File: config.mk
export PLATFORM = ihp-sg13g2
export DESIGN_NAME = mips_ucode_sequencer_flat
export DESIGN_NICKNAME = d
export VERILOG_FILES = /design/src/rtl/mips_ucode_pkg.sv /design/src/rtl/mips_ucode_if.sv /design/src/rtl/mips_ucode_wait_timer.sv /design/src/rtl/mips_ucode_sequencer.sv /design/src/flat_wrapper.sv
export SDC_FILE = /design/constraint.sdc
export NUM_CORES = 1
export LEC_CHECK = 0
export ABC_AREA = 1
export BUFFER_PORTS_ARGS = -buffer_cell sg13g2_buf_2
export CAP_MARGIN = 15
export CORE_AREA = 20 20 83 86
export CTS_CLUSTER_DIAMETER = 60
export DETAILED_ROUTE_END_ITERATION = 12
export DIE_AREA = 0 0 103 106
export PLACE_DENSITY = 0.75
export SYNTH_ARGS = -nofsm -noshare
export SYNTH_HDL_FRONTEND = slang
export SYNTH_SLANG_ARGS = --single-unit
File: constraint.sdc
create_clock -name clk -period 1.92 [get_ports clk]
set_input_delay 0.096 -clock clk [delete_from_list [all_inputs] [get_ports clk]]
set_output_delay 0.096 -clock clk [all_outputs]
set_load 0.05 [all_outputs]
File: src/rtl/mips_ucode_pkg.sv
// Shared encodings and defaults for the MIPS microcode next-address sequencer.
package mips_ucode_pkg;

  localparam int UPC_W_DEF      = 5;
  localparam int FETCH_ADDR_DEF = 0;
  localparam int FAULT_ADDR_DEF = 31;
  localparam int WAIT_LIMIT_DEF = 64;

  typedef enum logic [2:0] {
    AC_SEQ   = 3'b000,
    AC_FETCH = 3'b001,
    AC_DISP1 = 3'b010,
    AC_DISP2 = 3'b011,
    AC_JUMP  = 3'b100,
    AC_WAIT  = 3'b101,
    AC_CALL  = 3'b110,
    AC_RET   = 3'b111
  } addr_ctl_e;

  typedef enum logic {
    ST_RUN,
    ST_WAITING
  } seq_state_e;

endpackage

File: src/rtl/mips_ucode_if.sv
// Control-store side bundle: micro-instruction fields, dispatch results, status out.
interface mips_ucode_if #(
  parameter int UPC_W = 5
);
  logic [2:0]       addr_ctl;
  logic [UPC_W-1:0] jump_addr;
  logic [UPC_W-1:0] disp1_addr;
  logic             disp1_valid;
  logic [UPC_W-1:0] disp2_addr;
  logic             disp2_valid;
  logic             mdu_busy;
  logic             hold;
  logic [UPC_W-1:0] upc;
  logic             in_wait;
  logic             dispatch_fault;
  logic             wait_timeout;

  modport master (
    output addr_ctl, jump_addr, disp1_addr, disp1_valid, disp2_addr, disp2_valid,
           mdu_busy, hold,
    input  upc, in_wait, dispatch_fault, wait_timeout
  );

  modport slave (
    input  addr_ctl, jump_addr, disp1_addr, disp1_valid, disp2_addr, disp2_valid,
           mdu_busy, hold,
    output upc, in_wait, dispatch_fault, wait_timeout
  );
endinterface

File: src/rtl/mips_ucode_wait_timer.sv
// RUN/WAITING state machine for multiply stalls: busy counter, timeout detect, in_wait.
module mips_ucode_wait_timer
  import mips_ucode_pkg::*;
#(
  parameter int WAIT_LIMIT = WAIT_LIMIT_DEF
) (
  input  logic clk,
  input  logic rst_n,
  input  logic hold,
  input  logic wait_req,
  input  logic mdu_busy,
  output logic active,
  output logic stall,
  output logic timeout,
  output logic in_wait
);

  localparam int CNT_W = (WAIT_LIMIT > 2) ? $clog2(WAIT_LIMIT) : 1;

  seq_state_e       state, state_n;
  logic [CNT_W-1:0] wait_cnt, cnt_n;

  always_ff @(posedge clk or negedge rst_n) begin
    if (!rst_n) begin
      state    <= ST_RUN;
      wait_cnt <= '0;
      in_wait  <= 1'b0;
    end else if (!hold) begin
      state    <= state_n;
      wait_cnt <= cnt_n;
      in_wait  <= (state_n == ST_WAITING);
    end
  end

  // The entry cycle counts as the first busy cycle, so the timeout fires on
  // exactly the WAIT_LIMIT-th consecutive busy cycle.
  always_comb begin
    state_n = state;
    cnt_n   = wait_cnt;
    stall   = 1'b0;
    timeout = 1'b0;
    active  = (state == ST_WAITING);
    if (!hold) begin
      case (state)
        ST_RUN: begin
          if (wait_req && mdu_busy) begin
            state_n = ST_WAITING;
            cnt_n   = CNT_W'(1);
            stall   = 1'b1;
          end
        end
        ST_WAITING: begin
          if (!mdu_busy) begin
            state_n = ST_RUN;
            cnt_n   = '0;
          end else if (wait_cnt == CNT_W'(WAIT_LIMIT - 1)) begin
            state_n = ST_RUN;
            cnt_n   = '0;
            timeout = 1'b1;
          end else begin
            cnt_n = wait_cnt + 1'b1;
            stall = 1'b1;
          end
        end
        default: state_n = ST_RUN;
      endcase
    end
  end

endmodule

File: src/rtl/mips_ucode_sequencer.sv
// Micro-PC next-address sequencer. Optional CALL/RET via a one-entry return
// register when UCODE_CALL_EN is defined; otherwise 110/111 fault to FETCH.
module mips_ucode_sequencer
  import mips_ucode_pkg::*;
#(
  parameter int UPC_W      = UPC_W_DEF,
  parameter int FETCH_ADDR = FETCH_ADDR_DEF,
  parameter int FAULT_ADDR = FAULT_ADDR_DEF,
  parameter int WAIT_LIMIT = WAIT_LIMIT_DEF
) (
  input logic        clk,
  input logic        rst_n,
  mips_ucode_if.slave bus
);

  localparam logic [UPC_W-1:0] FETCH_A = UPC_W'(FETCH_ADDR);
  localparam logic [UPC_W-1:0] FAULT_A = UPC_W'(FAULT_ADDR);

  logic [UPC_W-1:0] upc, upc_n, upc_inc;
  logic             dispatch_fault, df_n;
  logic             wait_timeout, wt_n;
  logic             wait_req, active, stall, timeout, in_wait;

  assign wait_req = (bus.addr_ctl == AC_WAIT);
  assign upc_inc  = upc + 1'b1;

  mips_ucode_wait_timer #(
    .WAIT_LIMIT (WAIT_LIMIT)
  ) u_wait_timer (
    .clk      (clk),
    .rst_n    (rst_n),
    .hold     (bus.hold),
    .wait_req (wait_req),
    .mdu_busy (bus.mdu_busy),
    .active   (active),
    .stall    (stall),
    .timeout  (timeout),
    .in_wait  (in_wait)
  );

`ifdef UCODE_CALL_EN
  logic [UPC_W-1:0] ret_reg, ret_n;

  always_ff @(posedge clk or negedge rst_n) begin
    if (!rst_n) ret_reg <= FETCH_A;
    else        ret_reg <= ret_n;
  end
`endif

  always_comb begin
    upc_n = upc;
    df_n  = 1'b0;
    wt_n  = 1'b0;
`ifdef UCODE_CALL_EN
    ret_n = ret_reg;
`endif
    if (!bus.hold) begin
      // Once WAITING, addr_ctl is ignored and the timer alone steers upc.
      if (active || wait_req) begin
        if (timeout) begin
          upc_n = FAULT_A;
          wt_n  = 1'b1;
        end else if (!stall) begin
          upc_n = upc_inc;
        end
      end else begin
        case (bus.addr_ctl)
          AC_SEQ:   upc_n = upc_inc;
          AC_FETCH: upc_n = FETCH_A;
          AC_DISP1: begin
            upc_n = bus.disp1_valid ? bus.disp1_addr : FAULT_A;
            df_n  = !bus.disp1_valid;
          end
          AC_DISP2: begin
            upc_n = bus.disp2_valid ? bus.disp2_addr : FAULT_A;
            df_n  = !bus.disp2_valid;
          end
          AC_JUMP:  upc_n = bus.jump_addr;
`ifdef UCODE_CALL_EN
          AC_CALL: begin
            upc_n = bus.jump_addr;
            ret_n = upc_inc;
          end
          AC_RET:   upc_n = ret_reg;
          default:  upc_n = FETCH_A;
`else
          default: begin
            upc_n = FETCH_A;
            df_n  = 1'b1;
          end
`endif
        endcase
      end
    end
  end

  always_ff @(posedge clk or negedge rst_n) begin
    if (!rst_n) begin
      upc            <= FETCH_A;
      dispatch_fault <= 1'b0;
      wait_timeout   <= 1'b0;
    end else begin
      upc            <= upc_n;
      dispatch_fault <= df_n;
      wait_timeout   <= wt_n;
    end
  end

  assign bus.upc            = upc;
  assign bus.in_wait        = in_wait;
  assign bus.dispatch_fault = dispatch_fault;
  assign bus.wait_timeout   = wait_timeout;

endmodule

File: src/flat_wrapper.sv
// flat-port wrapper written by rule: the top's interface ports become plain ports
module mips_ucode_sequencer_flat import mips_ucode_pkg::*;
#(
  parameter int UPC_W      = UPC_W_DEF,
  parameter int FETCH_ADDR = FETCH_ADDR_DEF,
  parameter int FAULT_ADDR = FAULT_ADDR_DEF,
  parameter int WAIT_LIMIT = WAIT_LIMIT_DEF
)
  (clk, rst_n, bus_addr_ctl, bus_jump_addr, bus_disp1_addr, bus_disp1_valid, bus_disp2_addr, bus_disp2_valid, bus_mdu_busy, bus_hold, bus_upc, bus_in_wait, bus_dispatch_fault, bus_wait_timeout);
  mips_ucode_if #(.UPC_W(UPC_W)) bus_i ();
  input logic clk;
  input logic rst_n;
  input wire logic [$bits(bus_i.addr_ctl)-1:0] bus_addr_ctl;
  input wire logic [$bits(bus_i.jump_addr)-1:0] bus_jump_addr;
  input wire logic [$bits(bus_i.disp1_addr)-1:0] bus_disp1_addr;
  input wire logic [$bits(bus_i.disp1_valid)-1:0] bus_disp1_valid;
  input wire logic [$bits(bus_i.disp2_addr)-1:0] bus_disp2_addr;
  input wire logic [$bits(bus_i.disp2_valid)-1:0] bus_disp2_valid;
  input wire logic [$bits(bus_i.mdu_busy)-1:0] bus_mdu_busy;
  input wire logic [$bits(bus_i.hold)-1:0] bus_hold;
  output wire logic [$bits(bus_i.upc)-1:0] bus_upc;
  output wire logic [$bits(bus_i.in_wait)-1:0] bus_in_wait;
  output wire logic [$bits(bus_i.dispatch_fault)-1:0] bus_dispatch_fault;
  output wire logic [$bits(bus_i.wait_timeout)-1:0] bus_wait_timeout;
  assign bus_i.addr_ctl = bus_addr_ctl;
  assign bus_i.jump_addr = bus_jump_addr;
  assign bus_i.disp1_addr = bus_disp1_addr;
  assign bus_i.disp1_valid = bus_disp1_valid;
  assign bus_i.disp2_addr = bus_disp2_addr;
  assign bus_i.disp2_valid = bus_disp2_valid;
  assign bus_i.mdu_busy = bus_mdu_busy;
  assign bus_i.hold = bus_hold;
  assign bus_upc = bus_i.upc;
  assign bus_in_wait = bus_i.in_wait;
  assign bus_dispatch_fault = bus_i.dispatch_fault;
  assign bus_wait_timeout = bus_i.wait_timeout;
  mips_ucode_sequencer #(.UPC_W(UPC_W), .FETCH_ADDR(FETCH_ADDR), .FAULT_ADDR(FAULT_ADDR), .WAIT_LIMIT(WAIT_LIMIT)) u_core (.clk(clk), .rst_n(rst_n), .bus(bus_i));
endmodule
==> results of run 1 <==
==> flip-flops by register name, summed over array words and instances, names as in the netlist <==
name                          cells
u_core.u_wait_timer.active        1
u_core.bus.wait_timeout           1
u_core.bus.dispatch_fault         1
u_core.bus.upc                    5
u_core.u_wait_timer.wait_cnt      6
==> layout make-up <==
cell class / instances / area (sq um) / area share [%]
Sequential cell: 14 / 686 / 32.6
Timing Repair Buffer: 32 / 288 / 13.7
Inverter: 20 / 116 / 5.51
Clock buffer: 3 / 27.2 / 1.29
Multi-Input combinational cell: 111 / 989 / 46.9
==> cell usage after synthesis <==
master     n
nor2_1    14
nor2_2     2
a21oi_1   11
nand2b_1   6
xnor2_1    2
nand2b_2   1
nand3_1   26
nor3_1     3
inv_4      1
inv_1     18
nand3b_1   2
nand2_1   26
nor3_2     2
nand2_2    2
o21ai_1    6
nor2b_1    4
nor4_1     1
a21o_1     1
nand4_1    2
inv_2      1
dfrbpq_1  14
==> worst min path at each step <==
| stage | start | cells after the start | endpoint | slack, ns |
|---|---|---|---|---|
| after detailed placement | bus_hold | 2 | u_core.bus.dispatch_fault$_DFF_PN0_ | 0.29 |
| after floorplan | bus_hold | 1 | u_core.bus.dispatch_fault$_DFF_PN0_ | 0.15 |
| after CTS | bus_hold | 2 | u_core.bus.dispatch_fault$_DFF_PN0_ | 0.08 |
| after global routing | bus_hold | 2 | u_core.bus.dispatch_fault$_DFF_PN0_ | 0.08 |
| after global placement | bus_hold | 2 | u_core.bus.dispatch_fault$_DFF_PN0_ | 0.29 |
| final | bus_hold | 2 | u_core.bus.dispatch_fault$_DFF_PN0_ | 0.08 |
==> per-layer routing <==
metal,vias to the layer above,routed length (um)
Metal4,0,82
Metal2,458,1860
Metal5,-,0
Metal1,558,-
Metal3,18,1750
==> stage by stage <==
stage	cell area, sq um	setup WS [ns]	utilization [%]
2_1_floorplan	1790	0.838	-
3_3_place_gp	2080	0.859	55.1
3_5_place_dp	2080	0.840	55.1
4_1_cts	2110	0.805	55.8
5_1_grt	2110	0.662	55.8
6_report	2110	0.807	55.8
==> logic make-up (layout without fill, tap and decap cells) <==
family / after synthesis / count (layout) / synth area share [%]
AND/OR/NAND/NOR: 91 / 91 / 44.3
AO/OA/AOI/OAI: 18 / 18 / 9.32
XOR/XNOR: 2 / 2 / 1.62
buffers and inverters: 20 / 55 / 6.48
flip-flops: 14 / 14 / 38.3
==> cells in the final DEF, fill, tap and decap left out <==
| cell type | Yosys | routed |
|---|---|---|
| nand3_1 | 26 | 26 |
| buf_2 | 0 | 34 |
| nand2b_2 | 1 | 1 |
| o21ai_1 | 6 | 6 |
| nor2_1 | 14 | 14 |
| nor2b_1 | 4 | 4 |
| inv_2 | 1 | 1 |
| nand3b_1 | 2 | 2 |
| dfrbpq_1 | 14 | 14 |
| nand2b_1 | 6 | 6 |
| nor3_1 | 3 | 3 |
| nor4_1 | 1 | 1 |
| nand2_1 | 26 | 26 |
| nor3_2 | 2 | 2 |
| nand2_2 | 2 | 2 |
| xnor2_1 | 2 | 2 |
| buf_1 | 0 | 1 |
| a21oi_1 | 11 | 11 |
| a21o_1 | 1 | 1 |
| nand4_1 | 2 | 2 |
| nor2_2 | 2 | 2 |
| inv_4 | 1 | 1 |
| inv_1 | 18 | 18 |
==> report_power, final <==
group | internal, uW | switching, uW
clock network | 31.6 | 59.8
registers | 454 | 35.9
logic | 85.4 | 142
total | 571 | 238
==> impl_metrics.tcl, run 1 <==
set metrics [dict create \
    status "finished clean" \
    rsz0062_at_grt "false" \
    cp_data_arrival_time_ns 1.18 \
    postRouteWirelength_um 3690 \
    cts_root_buf "buf_2" \
    drive_gt1_share_pct 23.9 \
    num_rows 16 \
    dp_hpwl_um 3100 \
    clk_pin_slew_worst_paths_ns 0.09 \
    nNetsFinal 206 \
    syn_area_per_cell_sq_um 12.4 \
    synth_top_cells_by_area "dfrbpq_1 38%, nand3_1 13%, nand2_1 11%" \
    rr_endpoint "u_core.bus.upc[3]$_DFFE_PN0P_" \
    antenna_found_initial 0 \
    p_leak_uw 0.112 \
    viasPerCell 5.74 \
    syn-cell-area_sq_um 1790 \
    ff2ff_setup_slack_ns 0.81 \
    cpPeakStageDelay_ns 0.30 \
    cts_tree "built" \
    antenna_cells 0 \
    syn_inst 145 \
    fmax_mhz 899 \
    dr.pass1.iters 4 \
    design.core.area_sq_um 3770 \
    synth.largest_area_cell "dfrbpq_1" \
    drv_slew 0 \
    start_util_pct 47.5 \
    place_inst 177 \
    grt_busiest_layer "Metal2" \
    critical_path_buf_inv_count 0 \
    grt_use_metal2_pct 12.3 \
    die_h_um 106 \
    io_pins 32 \
    whs_ns 0.0824 \
    timing_hold_violations_final 0 \
    criticalPathCategory "reg2reg" \
    layout.cells.non_filler 180 \
    finalClockSkew_ns 0.0130 \
    hold_class "in2reg" \
    grt_max_degree 9 \
    fin_crit_sh_pct 58.0 \
    gp_congestion 0.579 \
    h-tree-depth 1 \
    grt_first_pass_wirelength_um 6110 \
    ir_drop_mv 1.75 \
    cts_hold_buf 0 \
    taps 0 \
    post-synth-top-area-fraction_pct 38.3 \
    crit_family "simple AND/OR/NAND/NOR gates" \
    drv_cap 0 \
    drtIter0Drc 72 \
    detail-route-antenna-nets 0 \
    drv_fanout 0 \
    yosysWarnings 1 \
    layout_min_cycle_time_ns 1.11 \
    critical_path_depth 6 \
    worst_pin_slew_ns 0.307 \
    grt_use_metal3_pct 8.33 \
    ctsLongestPathBuffers 2 \
    drc 0 \
    crit_top_cell "nand3_1" \
    insertion_delay_ns 0.18 \
    grt_pass1_vias 1035 \
    cpMaxStageDelayCell "nand4_1" \
    yosysSeqAreaShare_pct 38.3 \
    grt.metal4_usage_pct 0.0920 \
    area.growth.synth_to_final_pct 17.6 \
    startpoint "u_core.u_wait_timer.wait_cnt[0]$_DFFE_PN0P_" \
    clock_sinks 14 \
    dr_total_vias 1034 \
    cp-start-kind "register" \
    die-area_sq_um 10900 \
    setup_viol 0 \
    grt_overflow 0 \
    cts_buffers 3 \
    ctsResizeCount 0 \
    r2r-start "u_core.u_wait_timer.wait_cnt[0]$_DFFE_PN0P_" \
    crit_chain "nand2_2, nor3_2, nand4_1, nand3_1, nand3_1, nand2_1" \
    slew_headroom_pct 87.8 \
    cp.required_ns 1.98 \
    die_w_um 103 \
    rr_worst_depth 6 \
    syn_nets 169 \
    setup_tns_ns 0 \
    portBuffers 31 \
    cellPowerDensity_nw_per_um2 384 \
    fillers 229 \
    ys_seq_elements 14 \
    yosys.cell_types.count 21 \
    total_power_uw 809 \
    crit_path_end_kind "register" \
    cp_max_fo 6 \
    grt_util_all_layers_pct 5.04 \
    cts_setup_buffers 0 \
    endpoint "u_core.bus.upc[3]$_DFFE_PN0P_" \
    post_drt_wl_per_cell_um 20.5 \
]
Note: power is estimated with default switching activity, not from simulation.
==> inputs of run 2 (changes only) <==
Settings changed: ABC_AREA 1 to 0, PLACE_DENSITY 0.75 to 0.78.
Clock period 1.92 ns to 1.2 ns, I/O delays scaled along.
==> run 2 against run 1 <==
  * Sequential cell count unchanged
  * Critical path type unchanged
  * Worst setup slack got worse by 0.72 ns
  * Register-to-register slack lost 0.72 ns
  * Critical endpoint is now u_core.bus.upc[2]$_DFFE_PN0P_
  * Wire length increased by 11%
  * Final cell count grew 1.1%
  * Synthesized cell count down 4.8%
  * Sequential share of layout area is 2.2 points lower
  * First-iteration DRC count is 25% lower
==> impl_metrics.tcl, run 2 <==
set metrics [dict create \
    status "finished clean" \
    layout.cells.non_filler 182 \
    ir_drop_mv 5.40 \
    cellPowerDensity_nw_per_um2 601 \
    die_w_um 103 \
    cpPeakStageDelay_ns 0.21 \
    postRouteWirelength_um 4110 \
    drv_cap 0 \
    hold_class "in2reg" \
    synth.largest_area_cell "dfrbpq_1" \
    largest_reg_flops 6 \
    synth_xor_xnor_area_share_pct 1.53 \
    syn_nets 162 \
    cts_tree "built" \
    place_inst 178 \
    cpMaxStageDelayCell "dfrbpq_1" \
    drive_gt1_share_pct 22.5 \
    drv_slew 0 \
    syn-cell-area_sq_um 1900 \
    setup_viol 0 \
    slew_headroom_pct 90.1 \
    fillers 201 \
    ctsLongestPathBuffers 2 \
    reg_top3 "u_core.u_wait_timer.wait_cnt: 6 flops, u_core.bus.upc: 5 flops" \
    synthMuxAreaShare_pct 0.956 \
    ff_latch_area_sq_um 686 \
    area.growth.synth_to_final_pct 18.9 \
    worst_pin_slew_ns 0.249 \
    finalClockSkew_ns 0.00721 \
    die-area_sq_um 10900 \
    cp_data_arrival_time_ns 1.16 \
    dr.pass1.iters 4 \
    synth_commonest_cells "23 x o21ai_1, 14 x dfrbpq_1, 14 x inv_1" \
    insertion_delay_ns 0.17 \
    post-synth-top-area-fraction_pct 36.1 \
    grt_overflow 0 \
    total_power_uw 1360 \
    multi_input_area_sq_um 1070 \
    clk_pin_slew_worst_paths_ns 0.08 \
    cp.required_ns 1.24 \
    layout_min_cycle_time_ns 1.12 \
    drtIter0Drc 54 \
    detail-route-antenna-nets 0 \
    grt_util_all_layers_pct 5.28 \
    cp-start-kind "register" \
    cts_buffers 3 \
    post_drt_wl_per_cell_um 22.6 \
    drv_fanout 0 \
    synth-simple-area-share_pct 26.7 \
    gp_congestion 0.600 \
    synth_compound_area_share_pct 27.0 \
    synth_top_cells_by_area "dfrbpq_1 36%, o21ai_1 11%, a22oi_1 6.3%" \
    design.core.area_sq_um 3770 \
    dr_total_vias 1146 \
    cts_root_buf "buf_2" \
    grt_max_degree 9 \
    cp_max_fo 6 \
    fmax_mhz 896 \
    taps 0 \
    crit_family "simple AND/OR/NAND/NOR gates" \
    rsz0062_at_grt "false" \
    io_pins 32 \
    yosysSeqAreaShare_pct 36.1 \
    ys_seq_elements 14 \
    grt_pass1_vias 1168 \
    synthFlopType "dfrbpq_1" \
    min_path_cells 2 \
    yosys.cell_types.count 29 \
    crit_chain "buf_1, nand4_1, nor4_2, buf_2, nand2b_1, o21ai_1, a22oi_1" \
    rr_worst_depth 7 \
    syn_area_per_cell_sq_um 13.8 \
    antenna_found_initial 0 \
    setup_tns_ns 0 \
    grt_first_pass_wirelength_um 6550 \
    drc 0 \
    cts_setup_buffers 0 \
    timing_hold_violations_final 0 \
    viasPerCell 6.30 \
    cts_hold_buf 0 \
    start_util_pct 50.3 \
    p_leak_uw 0.107 \
    dp_hpwl_um 3420 \
    top_register "u_core.u_wait_timer.wait_cnt" \
    yosysMostFrequentCell "o21ai_1" \
    syn_inst 138 \
    die_h_um 106 \
    synth_comb_area_leader "compound AO/OA/AOI/OAI gates" \
    num_rows 16 \
    critical_path_buf_inv_count 2 \
    final_cell_mix "35 x buf_2, 23 x o21ai_1, 14 x inv_1, 14 x dfrbpq_1" \
    yosysWarnings 1 \
    nNetsFinal 208 \
    crit_path_end_kind "register" \
    h-tree-depth 1 \
    criticalPathCategory "reg2reg" \
    clock_sinks 14 \
    ctsResizeCount 0 \
    critical_path_depth 7 \
    final_common_cell "buf_2" \
    antenna_cells 0 \
    portBuffers 31 \
    fin_crit_sh_pct 93.0 \
]
## run 2: changes by cell type in the layout (fill, tap and decap cells not counted), moves of 3 or more
cell,change
a21oi_1,-4
a22oi_1,+11
inv_1,-4
buf_1,+11
nor2_1,-6
a21o_1,+4
o21ai_1,+17
a221oi_1,+3
nand2_1,-14
nand3_1,-23
## run 2: final cells by class
cell class	count	share of cell area [%]
inverter	14	3.38
sequential	14	30.4
timing repair buffer	45	17.8
clock buffer	3	1.21
multi-input combinational	106	47.3
## run 2: kinds of logic after synthesis
| group | after synthesis |
|---|---|
| AND/OR/NAND/NOR | 53 |
| buffers and inverters | 18 |
| multiplexers | 1 |
| flip-flops | 14 |
| XOR/XNOR | 2 |
| AO/OA/AOI/OAI | 50 |
## run 2: final timing paths
kind / startpoint / end / slack (ns)
worst max-delay path: u_core.u_wait_timer.wait_cnt[1]$_DFFE_PN0P_ / u_core.bus.upc[2]$_DFFE_PN0P_ / 0.08
worst min-delay path: bus_hold / u_core.u_wait_timer.active$_DFFE_PN0N_ / 0.09
worst max register to register: u_core.u_wait_timer.wait_cnt[1]$_DFFE_PN0P_ / u_core.bus.upc[2]$_DFFE_PN0P_ / 0.08
worst min register to register: u_core.u_wait_timer.wait_cnt[5]$_DFFE_PN0P_ / u_core.u_wait_timer.wait_cnt[5]$_DFFE_PN0P_ / 0.35
max in group asynchronous: rst_n / u_core.u_wait_timer.active$_DFFE_PN0N_ / 0.80
min in group asynchronous: rst_n / u_core.bus.upc[2]$_DFFE_PN0P_ / 0.12
## run 2: stage by stage
stage / util (%) / hold WS, ns / worst slack [ns] / instance area, sq um
global route: 59.8 / 0.0962 / 0.00432 / 2260
detailed placement: 58.8 / 0.271 / 0.0367 / 2220
floorplan: - / 0.135 / 0.0275 / 1900
CTS: 59.6 / 0.0892 / 0.000959 / 2250
finish: 59.8 / 0.0947 / 0.0837 / 2260
global placement: 58.8 / 0.259 / 0.107 / 2220
## run 2: per-layer routing
| layer | wire, um | vias to the layer above | global-route usage (%) |
|---|---|---|---|
| Metal2 | 1960 | 514 | 12.9 |
| Metal5 | 0 | - | 0 |
| Metal1 | - | 594 | - |
| Metal3 | 1960 | 38 | 8.79 |
| Metal4 | 185 | 0 | 0 |
## run 2: report_power, final
part,internal (uW),switching [uW]
registers,725,42.5
logic,169,286
clock network,50.3,82.9
total,944,411
==> inputs of run 3 (changes only) <==
Settings changed: RECOVER_POWER from default to 100.
==> run 3 against run 2 <==
  * Worst setup slack improved by 0.0060 ns
  * Sequential cell count unchanged
  * Worst hold slack better by 0.0016 ns
  * Maximum frequency is 0.54% higher
  * Sequential power about the same
  * Largest power group unchanged
==> impl_metrics.tcl, run 3 (synthesized netlist as in run 2, its figures left out) <==
set metrics [dict create \
    post_drt_wl_per_cell_um 22.5 \
    placed_area_sq_um 2220 \
    ir_drop_mv 7.88 \
    dr_total_vias 1146 \
    drv_cap 0 \
    ctsResizeCount 0 \
    cellPowerDensity_nw_per_um2 600 \
    fmax_mhz 901 \
    hold_class "in2reg" \
    ctsLongestPathBuffers 2 \
    reg_top3 "u_core.u_wait_timer.wait_cnt: 6 flops, u_core.bus.upc: 5 flops" \
    cts_tree "built" \
    pwr-share-seq_pct 57.2 \
    ff_latch_area_sq_um 686 \
    cts_hold_buf 0 \
    die_h_um 106 \
    drv_fanout 0 \
    cp_data_arrival_time_ns 1.15 \
    antenna_cells 0 \
    drv_slew 0 \
    insertion_delay_ns 0.17 \
    drtIter0Drc 59 \
    grt_max_degree 9 \
    p_int_uw 931 \
    crit_path_end_kind "register" \
    gp_congestion 0.600 \
    status "finished clean" \
    cp.required_ns 1.24 \
    postRouteWirelength_um 4100 \
    rsz0062_at_grt "false" \
    clock_sinks 14 \
    dr.pass1.iters 4 \
    fin_ws_ns 0.0896 \
    min_path_cells 2 \
    grt_util_all_layers_pct 5.28 \
    setup_viol 0 \
    start_util_pct 50.3 \
    detail-route-antenna-nets 0 \
    portBuffers 31 \
    nNetsFinal 208 \
    final_common_cell "buf_2" \
    cts_buffers 3 \
    design_area_sq_um 2240 \
    h-tree-depth 1 \
    p_sw_uw 411 \
    dp_hpwl_um 3420 \
    design.core.area_sq_um 3770 \
    switching_share_pct 30.6 \
    drive_gt1_share_pct 17.0 \
    comb_power_share_pct 32.9 \
    timing_hold_violations_final 0 \
    finalClockSkew_ns 0.00665 \
    die-area_sq_um 10900 \
    grt_pass1_vias 1168 \
    layout_min_cycle_time_ns 1.11 \
    area.growth.synth_to_final_pct 17.9 \
    fillers 206 \
    grt_first_pass_wirelength_um 6550 \
    die_w_um 103 \
    p_leak_uw 0.107 \
    final_cell_mix "26 x buf_2, 23 x o21ai_1, 21 x buf_1" \
    multi_input_area_sq_um 1060 \
    io_pins 32 \
    top_register "u_core.u_wait_timer.wait_cnt" \
    largest_reg_flops 6 \
    slew_headroom_pct 90.1 \
    num_rows 16 \
    cp-start-kind "register" \
    criticalPathCategory "reg2reg" \
    fin_crit_sh_pct 92.5 \
    drc 0 \
    antenna_found_initial 0 \
    grt_overflow 0 \
    clk_pin_slew_worst_paths_ns 0.07 \
    viasPerCell 6.30 \
    taps 0 \
    rr_worst_depth 7 \
    worst_pin_slew_ns 0.248 \
    detailedPlace.worstSlack_ns 0.0367 \
    cts_setup_buffers 0 \
    setup_tns_ns 0 \
    cp_max_fo 6 \
    cts_root_buf "buf_2" \
    pwr-share-clk_pct 9.9 \
]
-- run 3: cell count changes in the layout (fill, tap and decap cells not counted) --
cell | previous run | this run
buf_2 | 35 | 26
nand2_1 | 12 | 13
nand2_2 | 1 | 0
buf_1 | 12 | 21
-- run 3: routing by layer --
layer,track usage (%),vias to the layer above,routed length (um)
Metal4,0,0,184
Metal3,8.79,45,1960
Metal2,12.9,507,1960
Metal5,0,-,0
Metal1,-,594,-
-- run 3: worst max-delay path, cell delays in order, from the launching register on --
cell	delay, ns
dfrbpq_1	0.20
buf_1	0.13
nand4_1	0.13
nor4_2	0.11
buf_2	0.13
nand2b_1	0.11
o21ai_1	0.09
a22oi_1	0.08
-- run 3: path summary, 6_finish.rpt --
check / from / end / slack, ns
worst max-delay path: u_core.u_wait_timer.wait_cnt[1]$_DFFE_PN0P_ / u_core.bus.upc[2]$_DFFE_PN0P_ / 0.09
worst min-delay path: bus_hold / u_core.u_wait_timer.active$_DFFE_PN0N_ / 0.1
worst max register to register: u_core.u_wait_timer.wait_cnt[1]$_DFFE_PN0P_ / u_core.bus.upc[2]$_DFFE_PN0P_ / 0.09
worst min register to register: u_core.u_wait_timer.wait_cnt[5]$_DFFE_PN0P_ / u_core.u_wait_timer.wait_cnt[5]$_DFFE_PN0P_ / 0.35
max in group asynchronous: rst_n / u_core.u_wait_timer.active$_DFFE_PN0N_ / 0.72
min in group asynchronous: rst_n / u_core.bus.upc[2]$_DFFE_PN0P_ / 0.20
-- run 3: cell type report --
| cell class | count | area share (%) |
|---|---|---|
| multi-input combinational | 106 | 47.5 |
| inverter | 14 | 3.41 |
| clock buffer | 3 | 1.22 |
| sequential | 14 | 30.7 |
| timing repair buffer | 45 | 17.2 |
-- run 3: power groups by stage --
stage	sequential [uW]	clock (uW)	combinational, uW
floorplan	878	0	219
global placement	778	0	446
detailed placement	782	0	453
CTS	768	137	456
global route	773	145	481
finish	768	133	442
-- run 3: stage by stage --
step / instances / util [%] / hold slack [ns] / total power [uW]
floorplan: 138 / - / 0.135 / 1100
detailed placement: 178 / 58.8 / 0.271 / 1230
global placement: 178 / 58.8 / 0.259 / 1220
global route: 182 / 59.3 / 0.0962 / 1400
CTS: 181 / 59.6 / 0.0892 / 1360
finish: 182 / 59.3 / 0.0964 / 1340
